`config.mk`:
```
export PLATFORM = ihp-sg13g2
export DESIGN_NAME = menu_display_scan
export DESIGN_NICKNAME = d
export VERILOG_FILES = /design/src/rtl/menu_pkg.sv /design/src/rtl/scan_tick_gen.sv /design/src/rtl/menu_display_scan.sv
export SDC_FILE = /design/constraint.sdc
export NUM_CORES = 1
export LEC_CHECK = 0
export ABC_AREA = 1
export BUFFER_PORTS_ARGS = -buffer_cell sg13g2_buf_2
export CORE_ASPECT_RATIO = 0.8
export CORE_MARGIN = 20
export CORE_UTILIZATION = 60
export DETAILED_ROUTE_END_ITERATION = 10
export PLACE_DENSITY = 0.86
export SLEW_MARGIN = 20
export SYNTH_ARGS = -nofsm -noshare
export SYNTH_HDL_FRONTEND = slang
export SYNTH_SLANG_ARGS = --single-unit
```
`constraint.sdc`:
```
create_clock -name clk -period 3.2 [get_ports clk]
set_clock_uncertainty 0.05 [all_clocks]
set_input_delay 0.96 -clock clk [delete_from_list [all_inputs] [get_ports clk]]
set_output_delay 0.96 -clock clk [all_outputs]
set_load 0.005 [all_outputs]
```
`src/rtl/menu_pkg.sv`:
```
// Shared constants for the menu, game and score display blocks:
// mode encodings, 7-segment glyphs {g,f,e,d,c,b,a} and the default start key.
package menu_pkg;

  typedef enum logic [1:0] {
    MODE_STATIC       = 2'd0,
    MODE_SCROLL       = 2'd1,
    MODE_BLINK        = 2'd2,
    MODE_SCROLL_BLINK = 2'd3
  } mode_e;

  localparam logic [6:0] SEG_BLANK = 7'b0000000;
  localparam logic [6:0] SEG_0     = 7'b0111111;
  localparam logic [6:0] SEG_1     = 7'b0000110;
  localparam logic [6:0] SEG_2     = 7'b1011011;
  localparam logic [6:0] SEG_3     = 7'b1001111;
  localparam logic [6:0] SEG_4     = 7'b1100110;
  localparam logic [6:0] SEG_5     = 7'b1101101;
  localparam logic [6:0] SEG_6     = 7'b1111101;
  localparam logic [6:0] SEG_7     = 7'b0000111;
  localparam logic [6:0] SEG_8     = 7'b1111111;
  localparam logic [6:0] SEG_9     = 7'b1101111;
  localparam logic [6:0] SEG_P     = 7'b1110011;
  localparam logic [6:0] SEG_R     = 7'b1010000;
  localparam logic [6:0] SEG_E     = 7'b1111001;
  localparam logic [6:0] SEG_S     = 7'b1101101;

  localparam logic [11:0] START_KEY_DEFAULT = 12'b0000_0000_0001;

endpackage

```
`src/rtl/scan_tick_gen.sv`:
```
// Free-running prescaler: one-cycle tick every DIV enabled clocks.
// Freezes (and suppresses tick) while enable is low.
module scan_tick_gen #(
  parameter int DIV = 25000
) (
  input  logic clk,
  input  logic rst,
  input  logic enable,
  output logic tick
);

  localparam int CW = (DIV > 1) ? $clog2(DIV) : 1;

  logic [CW-1:0] count_reg;

  assign tick = enable && (count_reg == CW'(DIV - 1));

  always_ff @(posedge clk) begin
    if (rst) begin
      count_reg <= '0;
    end else if (tick) begin
      count_reg <= '0;
    end else if (enable) begin
      count_reg <= count_reg + 1'b1;
    end
  end

endmodule

```
`src/rtl/menu_display_scan.sv`:
```
// Main-menu display: multiplexes a message buffer onto N 7-segment digits
// with scroll/blink effects, and issues a debounced start pulse from the keypad.
module menu_display_scan
  import menu_pkg::*;
#(
  parameter int NUM_DIGITS    = 8,
  parameter int MSG_LEN       = 16,
  parameter int SCAN_DIV      = 25000,
  parameter int SCROLL_FRAMES = 64,
  parameter int KEY_W         = 12,
  parameter logic [KEY_W-1:0] START_KEY = KEY_W'(START_KEY_DEFAULT),
  parameter int DEBOUNCE      = 3
) (
  input  logic                       clk,
  input  logic                       rst,
  input  logic                       enable,
  input  logic [1:0]                 mode,
  input  logic                       msg_we,
  input  logic [$clog2(MSG_LEN)-1:0] msg_addr,
  input  logic [6:0]                 msg_char,
  input  logic                       rearm,
  input  logic [KEY_W-1:0]           key_data,
  output logic                       start_pulse,
  output logic                       menu_active,
  output logic [NUM_DIGITS-1:0]      seg_com,
  output logic [6:0]                 seg_txt
);

  localparam int ADDR_W  = $clog2(MSG_LEN);
  localparam int IDX_W   = (NUM_DIGITS > 1) ? $clog2(NUM_DIGITS) : 1;
  localparam int FRAME_W = (SCROLL_FRAMES > 1) ? $clog2(SCROLL_FRAMES) : 1;
  localparam int DB_W    = $clog2(DEBOUNCE + 1);

  logic                  tick;
  logic [IDX_W-1:0]      idx_reg;
  logic [ADDR_W-1:0]     offset_reg;
  logic [FRAME_W-1:0]    frame_reg;
  logic                  phase_reg;
  logic [DB_W-1:0]       db_cnt_reg;
  logic                  menu_active_reg;
  logic                  start_pulse_reg;
  logic [NUM_DIGITS-1:0] seg_com_reg;
  logic [6:0]            seg_txt_reg;
  logic [6:0]            msg_buf [MSG_LEN];

  logic                  frame_end;
  logic                  frame_wrap;
  logic [ADDR_W-1:0]     rd_addr;
  logic [NUM_DIGITS-1:0] com_pattern;
  logic                  key_match;
  logic [DB_W-1:0]       db_next;
  logic                  db_done;

  scan_tick_gen #(.DIV(SCAN_DIV)) u_tick (
    .clk    (clk),
    .rst    (rst),
    .enable (enable),
    .tick   (tick)
  );

  assign frame_end  = tick && (idx_reg == IDX_W'(NUM_DIGITS - 1));
  assign frame_wrap = frame_end && (frame_reg == FRAME_W'(SCROLL_FRAMES - 1));
  assign rd_addr    = offset_reg + ADDR_W'(idx_reg);

  // Digit idx 0 sits on the MSB of the common lines.
  for (genvar gi = 0; gi < NUM_DIGITS; gi++) begin : g_com
    assign com_pattern[gi] = (idx_reg != IDX_W'(NUM_DIGITS - 1 - gi));
  end

  assign key_match = (key_data == START_KEY);
  assign db_next   = !key_match ? '0 :
                     (db_cnt_reg == DB_W'(DEBOUNCE)) ? db_cnt_reg : db_cnt_reg + 1'b1;
  // Fires only on the transition into saturation, so a held key cannot retrigger.
  assign db_done   = tick && menu_active_reg && key_match &&
                     (db_cnt_reg == DB_W'(DEBOUNCE - 1));

  always_ff @(posedge clk) begin
    if (rst) begin
      for (int i = 0; i < MSG_LEN; i++) msg_buf[i] <= '0;
    end else if (msg_we) begin
      msg_buf[msg_addr] <= msg_char;
    end
  end

  always_ff @(posedge clk) begin
    if (rst) begin
      idx_reg         <= '0;
      offset_reg      <= '0;
      frame_reg       <= '0;
      phase_reg       <= 1'b0;
      db_cnt_reg      <= '0;
      menu_active_reg <= 1'b1;
      start_pulse_reg <= 1'b0;
      seg_com_reg     <= '1;
      seg_txt_reg     <= '0;
    end else begin
      start_pulse_reg <= 1'b0;

      if (tick) begin
        idx_reg <= frame_end ? '0 : idx_reg + 1'b1;
        if (frame_end) frame_reg <= frame_wrap ? '0 : frame_reg + 1'b1;
        if (frame_wrap) begin
          if (mode[0]) offset_reg <= offset_reg + 1'b1;
          if (mode[1]) phase_reg <= ~phase_reg;
          if (mode == MODE_STATIC) begin
            offset_reg <= '0;
            phase_reg  <= 1'b0;
          end
        end
      end

      if (!enable) begin
        seg_com_reg <= '1;
        seg_txt_reg <= '0;
      end else if (tick) begin
        seg_com_reg <= com_pattern;
        seg_txt_reg <= (phase_reg && mode[1]) ? SEG_BLANK : msg_buf[rd_addr];
      end

      if (!menu_active_reg) db_cnt_reg <= '0;
      else if (tick) db_cnt_reg <= db_next;

      if (rearm) begin
        menu_active_reg <= 1'b1;
      end else if (db_done) begin
        menu_active_reg <= 1'b0;
        start_pulse_reg <= 1'b1;
      end
    end
  end

  assign start_pulse = start_pulse_reg;
  assign menu_active = menu_active_reg;
  assign seg_com     = seg_com_reg;
  assign seg_txt     = seg_txt_reg;

endmodule

```
# Word level (Yosys, flattened, before mapping)
# Memory sizes are Yosys's and may differ from the RTL's.
# Index checks and enable logic that the tools add are counted.
[op_classes] n_addsub=6 eq_ne=14 muxes=18 n_bitwise=3 reduce_logical=20
[op_table] cell="$add 15x1->15 const B" count=1
[op_table] cell="$eq 15x15->1 const B" count=1
[op_table] cell="$mux 7" count=2
[op_table] cell="$eq 12x1->1 const B" count=1
[op_table] cell="$mux 4" count=3
[op_table] cell="$ne 3x3->1 const B" count=4
[op_table] cell="$mux 1" count=9
[op_table] cell="$reduce_or 2->1" count=4
[op_table] cell="$logic_and 1x1->1" count=7
[op_table] cell="$reduce_or 7->1" count=1
[op_table] cell="$add 6x1->6 const B" count=1
[op_table] cell="$eq 6x6->1 const B" count=1
[op_table] cell="$mux 6" count=1
[op_table] cell="$ne 3x2->1 const B" count=2
[op_table] cell="$reduce_and 3->1" count=2
[op_table] cell="$add 4x1->4 const B" count=1
[op_table] cell="$add 4x3->4" count=1
[op_table] cell="$eq 2x2->1 const B" count=2
[op_table] cell="$mux 2" count=2
[op_table] cell="$reduce_and 2->1" count=2
[op_table] cell="$reduce_bool 2->1" count=2
[op_table] cell="$add 3x1->3 const B" count=1
[op_table] cell="$eq 3x3->1 const B" count=1
[op_table] cell="$mux 3" count=1
[op_table] cell="other kinds (6)" count=8
[word_totals] register_bits=48 ramBits=112 wordCells=72 n_memories=1
[mem_list] memory="msg_buf" depth=16 width=7 rd=1 rd_ports_with_merged_regs=0 wr=16 line="menu_display_scan.sv:44" rtl="logic [6:0] msg_buf [MSG_LEN];"

# Depth between registers and ports, before layout
# Gate-level depths: netlist of the first run.
[logic_depth] word_depth=6 ltp_mapped=13

# Hierarchy
# Synthesis of the first run repeated with hierarchy kept, for this count alone.
[unflattened] hier_cells=1030 hier_area_um2=14896.2
[by_module_without_submodules] module="menu_display_scan" instances=1 cells_each=945 area_each_um2=13559.0 seq_area_each_um2=7103.4
[by_module_without_submodules] module="scan_tick_gen" instances=1 cells_each=85 area_each_um2=1337.2 seq_area_each_um2=734.8

# Least setup slack after synthesis of the first run
# OpenSTA, ideal clock, no wires.
[synth_path] path_type="input to register" start="input port enable" end="register u_tick.count_reg[14]" setup_ps=118 t_arrival_ps=1926 t_required_ps=3032 setup_slack_ps=1106 cell_stages=10 cell_sequence="nand2_2 nor2_2 nand4_1 nor3_2 nand3_1 nor2_2 nand3_1 nand2_2 nand2_2 nor2b_2"
[synth_via] elab_chain_cells=2
[synth_rtl] item="start, declared" line="menu_display_scan.sv:16" rtl="input logic enable,"
[synth_rtl] item="$logic_and 1x1->1" line="scan_tick_gen.sv:16" rtl="assign tick = enable && (count_reg == CW'(DIV - 1));"
[synth_rtl] item="$reduce_or 2->1 (no source line)"
[synth_rtl] item="end signal, assigned" line="scan_tick_gen.sv:24" rtl="count_reg <= count_reg + 1'b1;"
[synth_rtl] item="end, declared" line="scan_tick_gen.sv:14" rtl="logic [CW-1:0] count_reg;"
# Parallel ways exist; a longest one is shown, timed or not.
# A chain may end at the register's enable or synchronous reset.

# Final worst setup path of the first run
[layout_path] start="input port enable" end="register frame_reg[2]"
[layout_via] elab_chain_cells=4 elab_cells_between_ends=5
[layout_rtl] item="$logic_and 1x1->1 (*)" line="scan_tick_gen.sv:16"
[layout_rtl] item="$logic_and 1x1->1" line="menu_display_scan.sv:61" rtl="assign frame_end = tick && (idx_reg == IDX_W'(NUM_DIGITS - 1));"
[layout_rtl] item="$logic_and 1x1->1" line="menu_display_scan.sv:62" rtl="assign frame_wrap = frame_end && (frame_reg == FRAME_W'(SCROLL_FRAMES - 1));"
[layout_rtl] item="$mux 6" line="menu_display_scan.sv:101" rtl="if (frame_end) frame_reg <= frame_wrap ? '0 : frame_reg + 1'b1;"
[layout_rtl] item="end signal, assigned" line="menu_display_scan.sv:101"
[layout_rtl] item="end, declared" line="menu_display_scan.sv:37" rtl="logic [FRAME_W-1:0] frame_reg;"
# Every way passes the cells marked *; elsewhere a longest branch is shown, timed or not.

==> run metrics, run 1 <==
status=finished, violations left; violated checks=fanout limit; largest family of logic cells by synthesized area=simple AND/OR/NAND/NOR gates; Yosys top cell area share=0.5397; n_taps=0; Vias=7,165; Die W=214.0 µm; Cell variety after synth=26; share of cells above drive strength 1=0.08519; Inserted Clock Buffers=49; final wirelength=28,370 µm; Initial Util=0.6143; antenna viol nets, final=0; Cells after DPL=1,207; CP bufs+invs=3; synthesized instance count=991; critical path's top delay family=simple AND/OR/NAND/NOR gates; leading area contributor after synthesis=dfrbpq_1; Syn. warnings=1; PortBufs=46; global route total overflow=0; H-tree depth=5; Non-Filler Instances=1,256; largest net degree at the start of global routing=17; Vias/cell=5.705; critical path arrival=2.30 ns; initial antenna violation count=0; Seq/Total Area, Yosys=0.5397; highest clock rate=475.6 MHz; combined area of the multi-input logic cells=5810 µm²; CTS tree=built; hpwl dp=20,990 µm; Max-Cap Viols=0; core region area=23,650 µm²; reg-to-reg endpoint=seg_txt[5]$_SDFFE_PP0P_; CTS Hold Bufs=0; r2r startpoint=idx_reg[1]$_SDFFE_PP0P_; Layout Area Growth over Synthesis=21.59%; hold path startpoint=msg_buf[15][1]$_SDFFCE_PN0P_; reg2reg path depth=13; period utilization=0.6571; Worst Hold Path EP=msg_buf[15][1]$_SDFFCE_PN0P_; GRT Overall Usage=0.1018; final hold violations=0; relative slew slack=0.8444; RSZ-0062 raised after global routing=no; # fillers=1,086; register bit total from synthesis=160; Leak=467.9 nW; Setup crit end kind=flip-flop; xor/xnor share of the synthesized area=0.006996; DRT Pass-1 Iters=4; fin. max-slew vios=0; drt drc=0; Setup Buffers After CTS=0; Initial DRC Count=373; area taken by flip-flops and latches=7838 µm²; diode count=0; Least-Margin Pin Slew=0.3902 ns; Die Y=179.2 µm; I/O Pins=47; post-synthesis compound-gate area fraction=0.1495; ys flop type=dfrbpq_1; Max stage delay cell, worst path=nor2b_1; first-pass GRT wire length=45,250 µm; critical-path cell list=buf_2 > nand2_2 > nor2_2 > nand3_1 > nor2b_1 > inv_2 > nor3_2 > inv_1 > nor3_1 > nor2_1 > nor3_1; VDD IR max=10,950 µV; most frequent cells in the layout=nand2_1 (264), o21ai_1 (179), dfrbpq_1 (160), tiehi (160), inv_1 (93); CTS sink count=160; Crit Path Max Fanout=7; DR WL/cell=22.58 µm; post-layout min period=2.103 ns; Worst EP required=3.39 ns; final setup fails=0; CTS clk-pin slew, worst paths=0.03 ns; worst hold path type=flip-flop to flip-flop; post-CTS resize count=0; CTS root buf=buf_8; Worst Path Class, Setup=primary input to flip-flop; Hold Path Depth=2; max-fanout violation count=1; TNS Setup=0 ns; pwr/cell area=282.1 nW/µm²; mux cell area share after synthesis=0; FP Rows=36; Worst-Skew Late Latency=0.37 ns; Synth area leaders=dfrbpq_1 (54%), nand2_1 (13%), o21ai_1 (11%); startpoint types=primary input; slowest cell delay on critical path=0.34 ns; commonest non-fill, non-tap cell in the layout=nand2_1; GP Congestion=0.4899; Avg Synthesized Cell Area=14.66 µm²; fin nets=1,288; max FFs per register=112; setup slack, reg-to-reg=1.15 ns; Synth Cell Area=14,520 µm²; Simple-Gate Fraction of Synth Area=0.2435; CTS max path bufs=3; die area=38,330 µm²; Critical Path Most Common Cell=nor3_1; number of global-route vias before repair=7,205
-- synth_stat cells, types with 3 or more instances --
cell type / n
nand3b_1: 3
a21oi_1: 59
o21ai_1: 179
nor3_2: 3
nand2b_1: 8
inv_1: 93
buf_1: 37
xnor2_1: 5
nand2_2: 4
nand3_1: 32
buf_2: 8
nand2_1: 264
nor3_1: 34
nor2b_1: 35
nor2_1: 45
dfrbpq_1: 160
nor4_1: 10
-- worst min-delay path, delay by kind of cell, from the launching register on --
kind / cells / cell delay [ns]
simple gates: 1 / 0.04
compound gates: 1 / 0.04
flops: 1 / 0.17
-- how the worst max path moves through the flow --
| stage | slack [ns] | start | to | cells after the start |
|---|---|---|---|---|
| 6_report | 1.10 | enable | frame_reg[2]$_SDFFE_PP0P_ | 11 |
| 5_1_grt | 0.94 | idx_reg[1]$_SDFFE_PP0P_ | seg_txt[4]$_SDFFE_PP0P_ | 13 |
| 4_1_cts | 1.13 | enable | frame_reg[2]$_SDFFE_PP0P_ | 11 |
| 3_5_place_dp | 0.80 | enable | frame_reg[2]$_SDFFE_PP0P_ | 11 |
| 3_3_place_gp | 0.89 | enable | frame_reg[2]$_SDFFE_PP0P_ | 11 |
| 2_1_floorplan | 1.11 | enable | u_tick.count_reg[14]$_SDFFE_PP0P_ | 10 |
-- power breakdown --
group | internal [W] | switching [W]
clock | 0.00148 | 0.000656
sequential | 0.00272 | 0.00000708
combinational | 0.0000296 | 0.0000903
total | 0.00423 | 0.000753
-- stage by stage --
step / hold WS [ns] / utilization / power [W] / instance area [µm²] / setup WS (ns)
2_1_floorplan: 0.2123 / - / 0.002817 / 15680 / 1.106
3_3_place_gp: 0.2245 / 0.6832 / 0.002858 / 16160 / 0.8887
3_5_place_dp: 0.2292 / 0.6832 / 0.002860 / 16160 / 0.7977
4_1_cts: 0.2376 / 0.7469 / 0.004988 / 17660 / 1.128
5_1_grt: 0.2475 / 0.7469 / 0.005105 / 17660 / 0.9448
6_report: 0.2359 / 0.7469 / 0.004983 / 17660 / 1.097
-- routing by layer --
metal,vias up,routed length [µm],GRT usage
Metal3,248,12550,0.1632
Metal2,3175,14280,0.2486
Metal4,17,1241,0.002012
Metal5,-,298,0.003295
Metal1,3725,-,-
-- cell families (layout without fill, tap and decap cells) --
kind of cell,count (synthesis),after routing
buffers and inverters,140,246
AO/OA/AOI/OAI,239,239
AND/OR/NAND/NOR,444,444
other,1,160
flip-flops,160,160
XOR/XNOR,7,7
-- final cells by class --
cell class,instances,area share
flip-flops and latches,160,0.4438
multi-input cells,690,0.3290
clock buffers,49,0.08517
tie cells,160,0.06576
repair buffers,103,0.04716
inverters,94,0.02908
(Power assumes the default switching activity.)
==> inputs of run 2 (changes only) <==
--- a/config.mk
+++ b/config.mk
@@ -9,9 +9,9 @@
 export BUFFER_PORTS_ARGS = -buffer_cell sg13g2_buf_2
 export CORE_ASPECT_RATIO = 0.8
 export CORE_MARGIN = 20
-export CORE_UTILIZATION = 60
+export CORE_UTILIZATION = 54
 export DETAILED_ROUTE_END_ITERATION = 10
-export PLACE_DENSITY = 0.86
+export PLACE_DENSITY = 0.81
 export SLEW_MARGIN = 20
 export SYNTH_ARGS = -nofsm -noshare
 export SYNTH_HDL_FRONTEND = slang
==> constraint.sdc (replaced) <==
create_clock -name clk -period 1.9 [get_ports clk]
set_clock_uncertainty 0.05 [all_clocks]
set_input_delay 0.57 -clock clk [delete_from_list [all_inputs] [get_ports clk]]
set_output_delay 0.57 -clock clk [all_outputs]
set_load 0.005 [all_outputs]
==> run metrics, run 2 (synthesis results as in run 1) <==
CTS sink count=160; CTS tree=built; status=finished, violations left; hold path startpoint=db_cnt_reg[1]$_SDFFE_PP0P_; PortBufs=46; post-layout min period=1.631 ns; post-CTS resize count=0; Worst Hold Path EP=db_cnt_reg[1]$_SDFFE_PP0P_; Worst Path Class, Setup=flip-flop to flip-flop; Crit Path Max Fanout=8; DRT Pass-1 Iters=5; Min Hold Slack=0.2297 ns; RSZ-0062 raised after global routing=no; initial antenna violation count=0; TNS Setup=0 ns; worst hold path type=flip-flop to flip-flop; DR WL/cell=22.09 µm; Worst EP required=2.09 ns; CTS root buf=buf_8; period utilization=0.8582; largest net degree at the start of global routing=17; Initial DRC Count=379; n_taps=0; relative slew slack=0.8634; Layout Area Growth over Synthesis=22.35%; VDD IR max=32,680 µV; antenna viol nets, final=0; fin worst setup slack=0.2695 ns; final setup fails=0; r2r startpoint=idx_reg[1]$_SDFFE_PP0P_; Hold Path Depth=2; setup slack, reg-to-reg=0.27 ns; Initial Util=0.5529; pwr/cell area=471.6 nW/µm²; Leak=622.7 nW; Vias/cell=5.554; Worst-Skew Late Latency=0.37 ns; GP Congestion=0.5349; Setup Buffers After CTS=0; Post-Place Setup Slack=0.05992 ns; first-pass GRT wire length=44,340 µm; startpoint types=flip-flop; diode count=0; Least-Margin Pin Slew=0.3424 ns; Die W=223.4 µm; fin nets=1,299; reg2reg path depth=13; final wirelength=27,990 µm; GRT Overall Usage=0.09085; die area=41,700 µm²; CTS max path bufs=3; violated checks=fanout limit; Design Power=0.008380 W; Setup crit end kind=flip-flop; fin util=0.6765; # fillers=1,311; max FFs per register=112; fin. max-slew vios=0; CTS Hold Bufs=0; hpwl dp=21,180 µm; critical path arrival=1.82 ns; H-tree depth=5; max-fanout violation count=1; Die Y=186.7 µm; commonest non-fill, non-tap cell in the layout=nand2_1; Max-Cap Viols=0; number of global-route vias before repair=7,105; reg-to-reg endpoint=seg_txt[4]$_SDFFE_PP0P_; CTS clk-pin slew, worst paths=0.02 ns; core region area=26,270 µm²; I/O Pins=47; final hold violations=0; share of cells above drive strength 1=0.08524; Vias=7,037; FP Rows=38; Inserted Clock Buffers=49; highest clock rate=613.3 MHz; most frequent cells in the layout=nand2_1 (264), o21ai_1 (179), dfrbpq_1 (160), tiehi (160), inv_1 (93); drt drc=0; global route total overflow=0
[run 2: through the flow]
| stage | std cells | instance area (µm²) |
|---|---|---|
| detailed placement | 1218 | 16270 |
| floorplan | 1150 | 15680 |
| global route | 1267 | 17770 |
| finish | 1267 | 17770 |
| CTS | 1267 | 17770 |
| global placement | 1218 | 16270 |
[run 2: power by group]
| part | internal, W | total, W | switching [W] |
|---|---|---|---|
| Combinational | 0.0000499 | 0.000201 | 0.000151 |
| Sequential | 0.00458 | 0.00459 | 0.0000117 |
| Clock | 0.00249 | 0.00359 | 0.00110 |
[run 2: worst max-delay path, stage by stage (launching register included)]
cell	delay, ns
dfrbpq_1	0.26
inv_1	0.09
nand2b_1	0.07
nand2_1	0.07
xnor2_1	0.14
buf_8	0.13
buf_1	0.14
buf_1	0.15
nand2_1	0.08
o21ai_1	0.06
nand2_1	0.07
nand3_1	0.04
nand3_1	0.09
a21oi_1	0.07
[run 2: worst max-delay path by stage]
stage	startpoint	endpoint	slack, ns
after CTS	idx_reg[1]$_SDFFE_PP0P_	seg_txt[5]$_SDFFE_PP0P_	0.27
after global routing	idx_reg[1]$_SDFFE_PP0P_	seg_txt[4]$_SDFFE_PP0P_	0.12
after detailed placement	enable	phase_reg$_SDFFE_PP0P_	0.06
after floorplan	enable	u_tick.count_reg[14]$_SDFFE_PP0P_	0.20
final	idx_reg[1]$_SDFFE_PP0P_	seg_txt[4]$_SDFFE_PP0P_	0.27
after global placement	enable	offset_reg[0]$_SDFFE_PP0P_	0.10
[run 2: final cells by class]
type	instances	area (µm²)	area share
clock buffers	49	1504	0.08464
inverters	94	513.5	0.02890
multi-input cells	690	5810	0.3269
flip-flops and latches	160	7838	0.4411
tie cells	160	1161	0.06535
repair buffers	114	943.5	0.05309
[run 2: routing by layer]
| metal | global-route usage | wire [µm] | vias to the layer above |
|---|---|---|---|
| Metal2 | 0.2184 | 14030 | 3120 |
| Metal3 | 0.1532 | 12940 | 156 |
| Metal5 | 0 | 35 | - |
| Metal1 | - | - | 3759 |
| Metal4 | 0 | 981 | 2 |
==> inputs of run 3 (changes only) <==
--- a/config.mk
+++ b/config.mk
@@ -11,7 +11,7 @@
 export CORE_MARGIN = 20
 export CORE_UTILIZATION = 54
 export DETAILED_ROUTE_END_ITERATION = 10
-export PLACE_DENSITY = 0.81
+export PLACE_DENSITY = 0.8
 export SLEW_MARGIN = 20
 export SYNTH_ARGS = -nofsm -noshare
 export SYNTH_HDL_FRONTEND = slang
==> run metrics, run 3 (synthesis results as in run 1) <==
post-layout min period=1.644 ns; n_taps=0; share of cells above drive strength 1=0.09119; H-tree depth=5; Metal3 wire length=13,210 µm; critical path's top delay family=buffers and inverters; Metal4 WL=783 µm; Die W=223.4 µm; Max-Cap Viols=0; antenna viol nets, final=0; startpoint types=flip-flop; VDD IR max=12,150 µV; Worst-Skew Late Latency=0.37 ns; DR WL/cell=22.25 µm; critical path arrival=1.83 ns; final hold violations=0; violated checks=fanout limit; CTS tree=built; die area=41,700 µm²; Leak=628.4 nW; CTS clk-pin slew, worst paths=0.03 ns; design area=17,860 µm²; CTS max path bufs=3; GRT Overall Usage=0.09075; Setup crit end kind=flip-flop; Crit Path Max Fanout=8; Vias/cell=5.567; highest clock rate=608.3 MHz; Least-Margin Pin Slew=0.3733 ns; fin. max-slew vios=0; switching share of power=0.1532; drt drc=0; clock network power share=0.430; PortBufs=46; CTS root buf=buf_8; GP Congestion=0.5411; final setup fails=0; Initial DRC Count=362; final wirelength=28,310 µm; I/O Pins=47; slowest cell delay on critical path=0.26 ns; fin util=0.6797; first-pass GRT wire length=44,610 µm; sequential cell fraction of total power=0.545; fin nets=1,304; Initial Util=0.5529; status=finished, violations left; number of global-route vias before repair=7,036; CTS Hold Bufs=0; critical-path cell list=inv_1 > nand2b_1 > nand2_1 > xnor2_1 > buf_2 > buf_8 > buf_1 > o21ai_1 > nand2_1 > nand3_1 > nand3_1 > a21oi_1; Worst EP required=2.08 ns; max-fanout violation count=1; TNS Setup=0 ns; FP Rows=38; commonest non-fill, non-tap cell in the layout=nand2_1; DRT Pass-1 Iters=5; Comb pwr share=0.025; Worst Path Class, Setup=flip-flop to flip-flop; diode count=0; Vias=7,081; Cell Int Power=0.007124 W; area taken by flip-flops and latches=7838 µm²; core region area=26,270 µm²; Die Y=186.7 µm; hpwl dp=21,460 µm; post-placement cell area=16,340 µm²; relative slew slack=0.8511; Psw=0.001289 W; CTS sink count=160; largest net degree at the start of global routing=17; pwr/cell area=471.2 nW/µm²; global route total overflow=0; Max stage delay cell, worst path=dfrbpq_1; Metal2 WL=14,310 µm; combined area of the multi-input logic cells=5810 µm²; period utilization=0.8652; Inserted Clock Buffers=49; worst hold path type=flip-flop to flip-flop; RSZ-0062 raised after global routing=no; max FFs per register=112; initial antenna violation count=0; most frequent cells in the layout=nand2_1 (264), o21ai_1 (179), dfrbpq_1 (160), tiehi (160), inv_1 (93); # fillers=1,268; CP bufs+invs=4; Layout Area Growth over Synthesis=22.94%
run 3: power groups by stage:
stage | Sequential (W) | Combinational (W) | Clock [W]
after detailed placement | 0.00463 | 0.000197 | 0
after floorplan | 0.00462 | 0.000122 | 0
after global placement | 0.00463 | 0.000195 | 0
final | 0.00459 | 0.000207 | 0.00362
after global routing | 0.00459 | 0.000230 | 0.00377
after CTS | 0.00459 | 0.000198 | 0.00363
run 3: area by class of cell:
type | instances | share of cell area
flip-flops and latches | 160 | 0.4390
clock buffers | 49 | 0.08424
repair buffers | 119 | 0.05762
inverters | 94 | 0.02876
multi-input cells | 690 | 0.3254
tie cells | 160 | 0.06503
run 3: path summary, 6_finish.rpt:
check                             startpoint                          to  slack (ns)  depth (start not counted)
setup / recovery     idx_reg[1]$_SDFFE_PP0P_     seg_txt[2]$_SDFFE_PP0P_        0.26                         12
hold reg to reg   db_cnt_reg[1]$_SDFFE_PP0P_  db_cnt_reg[1]$_SDFFE_PP0P_        0.24                          2
setup reg to reg     idx_reg[1]$_SDFFE_PP0P_     seg_txt[2]$_SDFFE_PP0P_        0.26                         12
hold / removal    db_cnt_reg[1]$_SDFFE_PP0P_  db_cnt_reg[1]$_SDFFE_PP0P_        0.24                          2
run 3: timing repair:
item                       in CTS  in global routing
setup endpoints to repair       0                  6
gates resized for setup         0                  0
setup buffers                   0                  2
run 3: worst reg2reg max path, stage by stage, from the launching register on:
cell and delay (ns):
dfrbpq_1 0.26, inv_1 0.11, nand2b_1 0.07, nand2_1 0.07, xnor2_1 0.11, buf_2 0.13
buf_8 0.10, buf_1 0.13, o21ai_1 0.15, nand2_1 0.07, nand3_1 0.07, nand3_1 0.11
a21oi_1 0.09
run 3: metal layers:
metal,track usage,part of all wire
Metal4,0.0007637,0.028
Metal5,0,0
Metal3,0.1519,0.47
Metal2,0.2190,0.51
run 3: per-stage QoR:
| step | worst slack, ns | hold slack, ns | instances | total power (W) |
|---|---|---|---|---|
| floorplan | 0.1958 | 0.2123 | 1150 | 0.004744 |
| global placement | 0.1087 | 0.2253 | 1221 | 0.004820 |
| detailed placement | 0.06141 | 0.2296 | 1221 | 0.004824 |
| CTS | 0.1210 | 0.2378 | 1270 | 0.008414 |
| global route | 0.06420 | 0.2486 | 1272 | 0.008594 |
| finish | 0.2561 | 0.2358 | 1272 | 0.008414 |
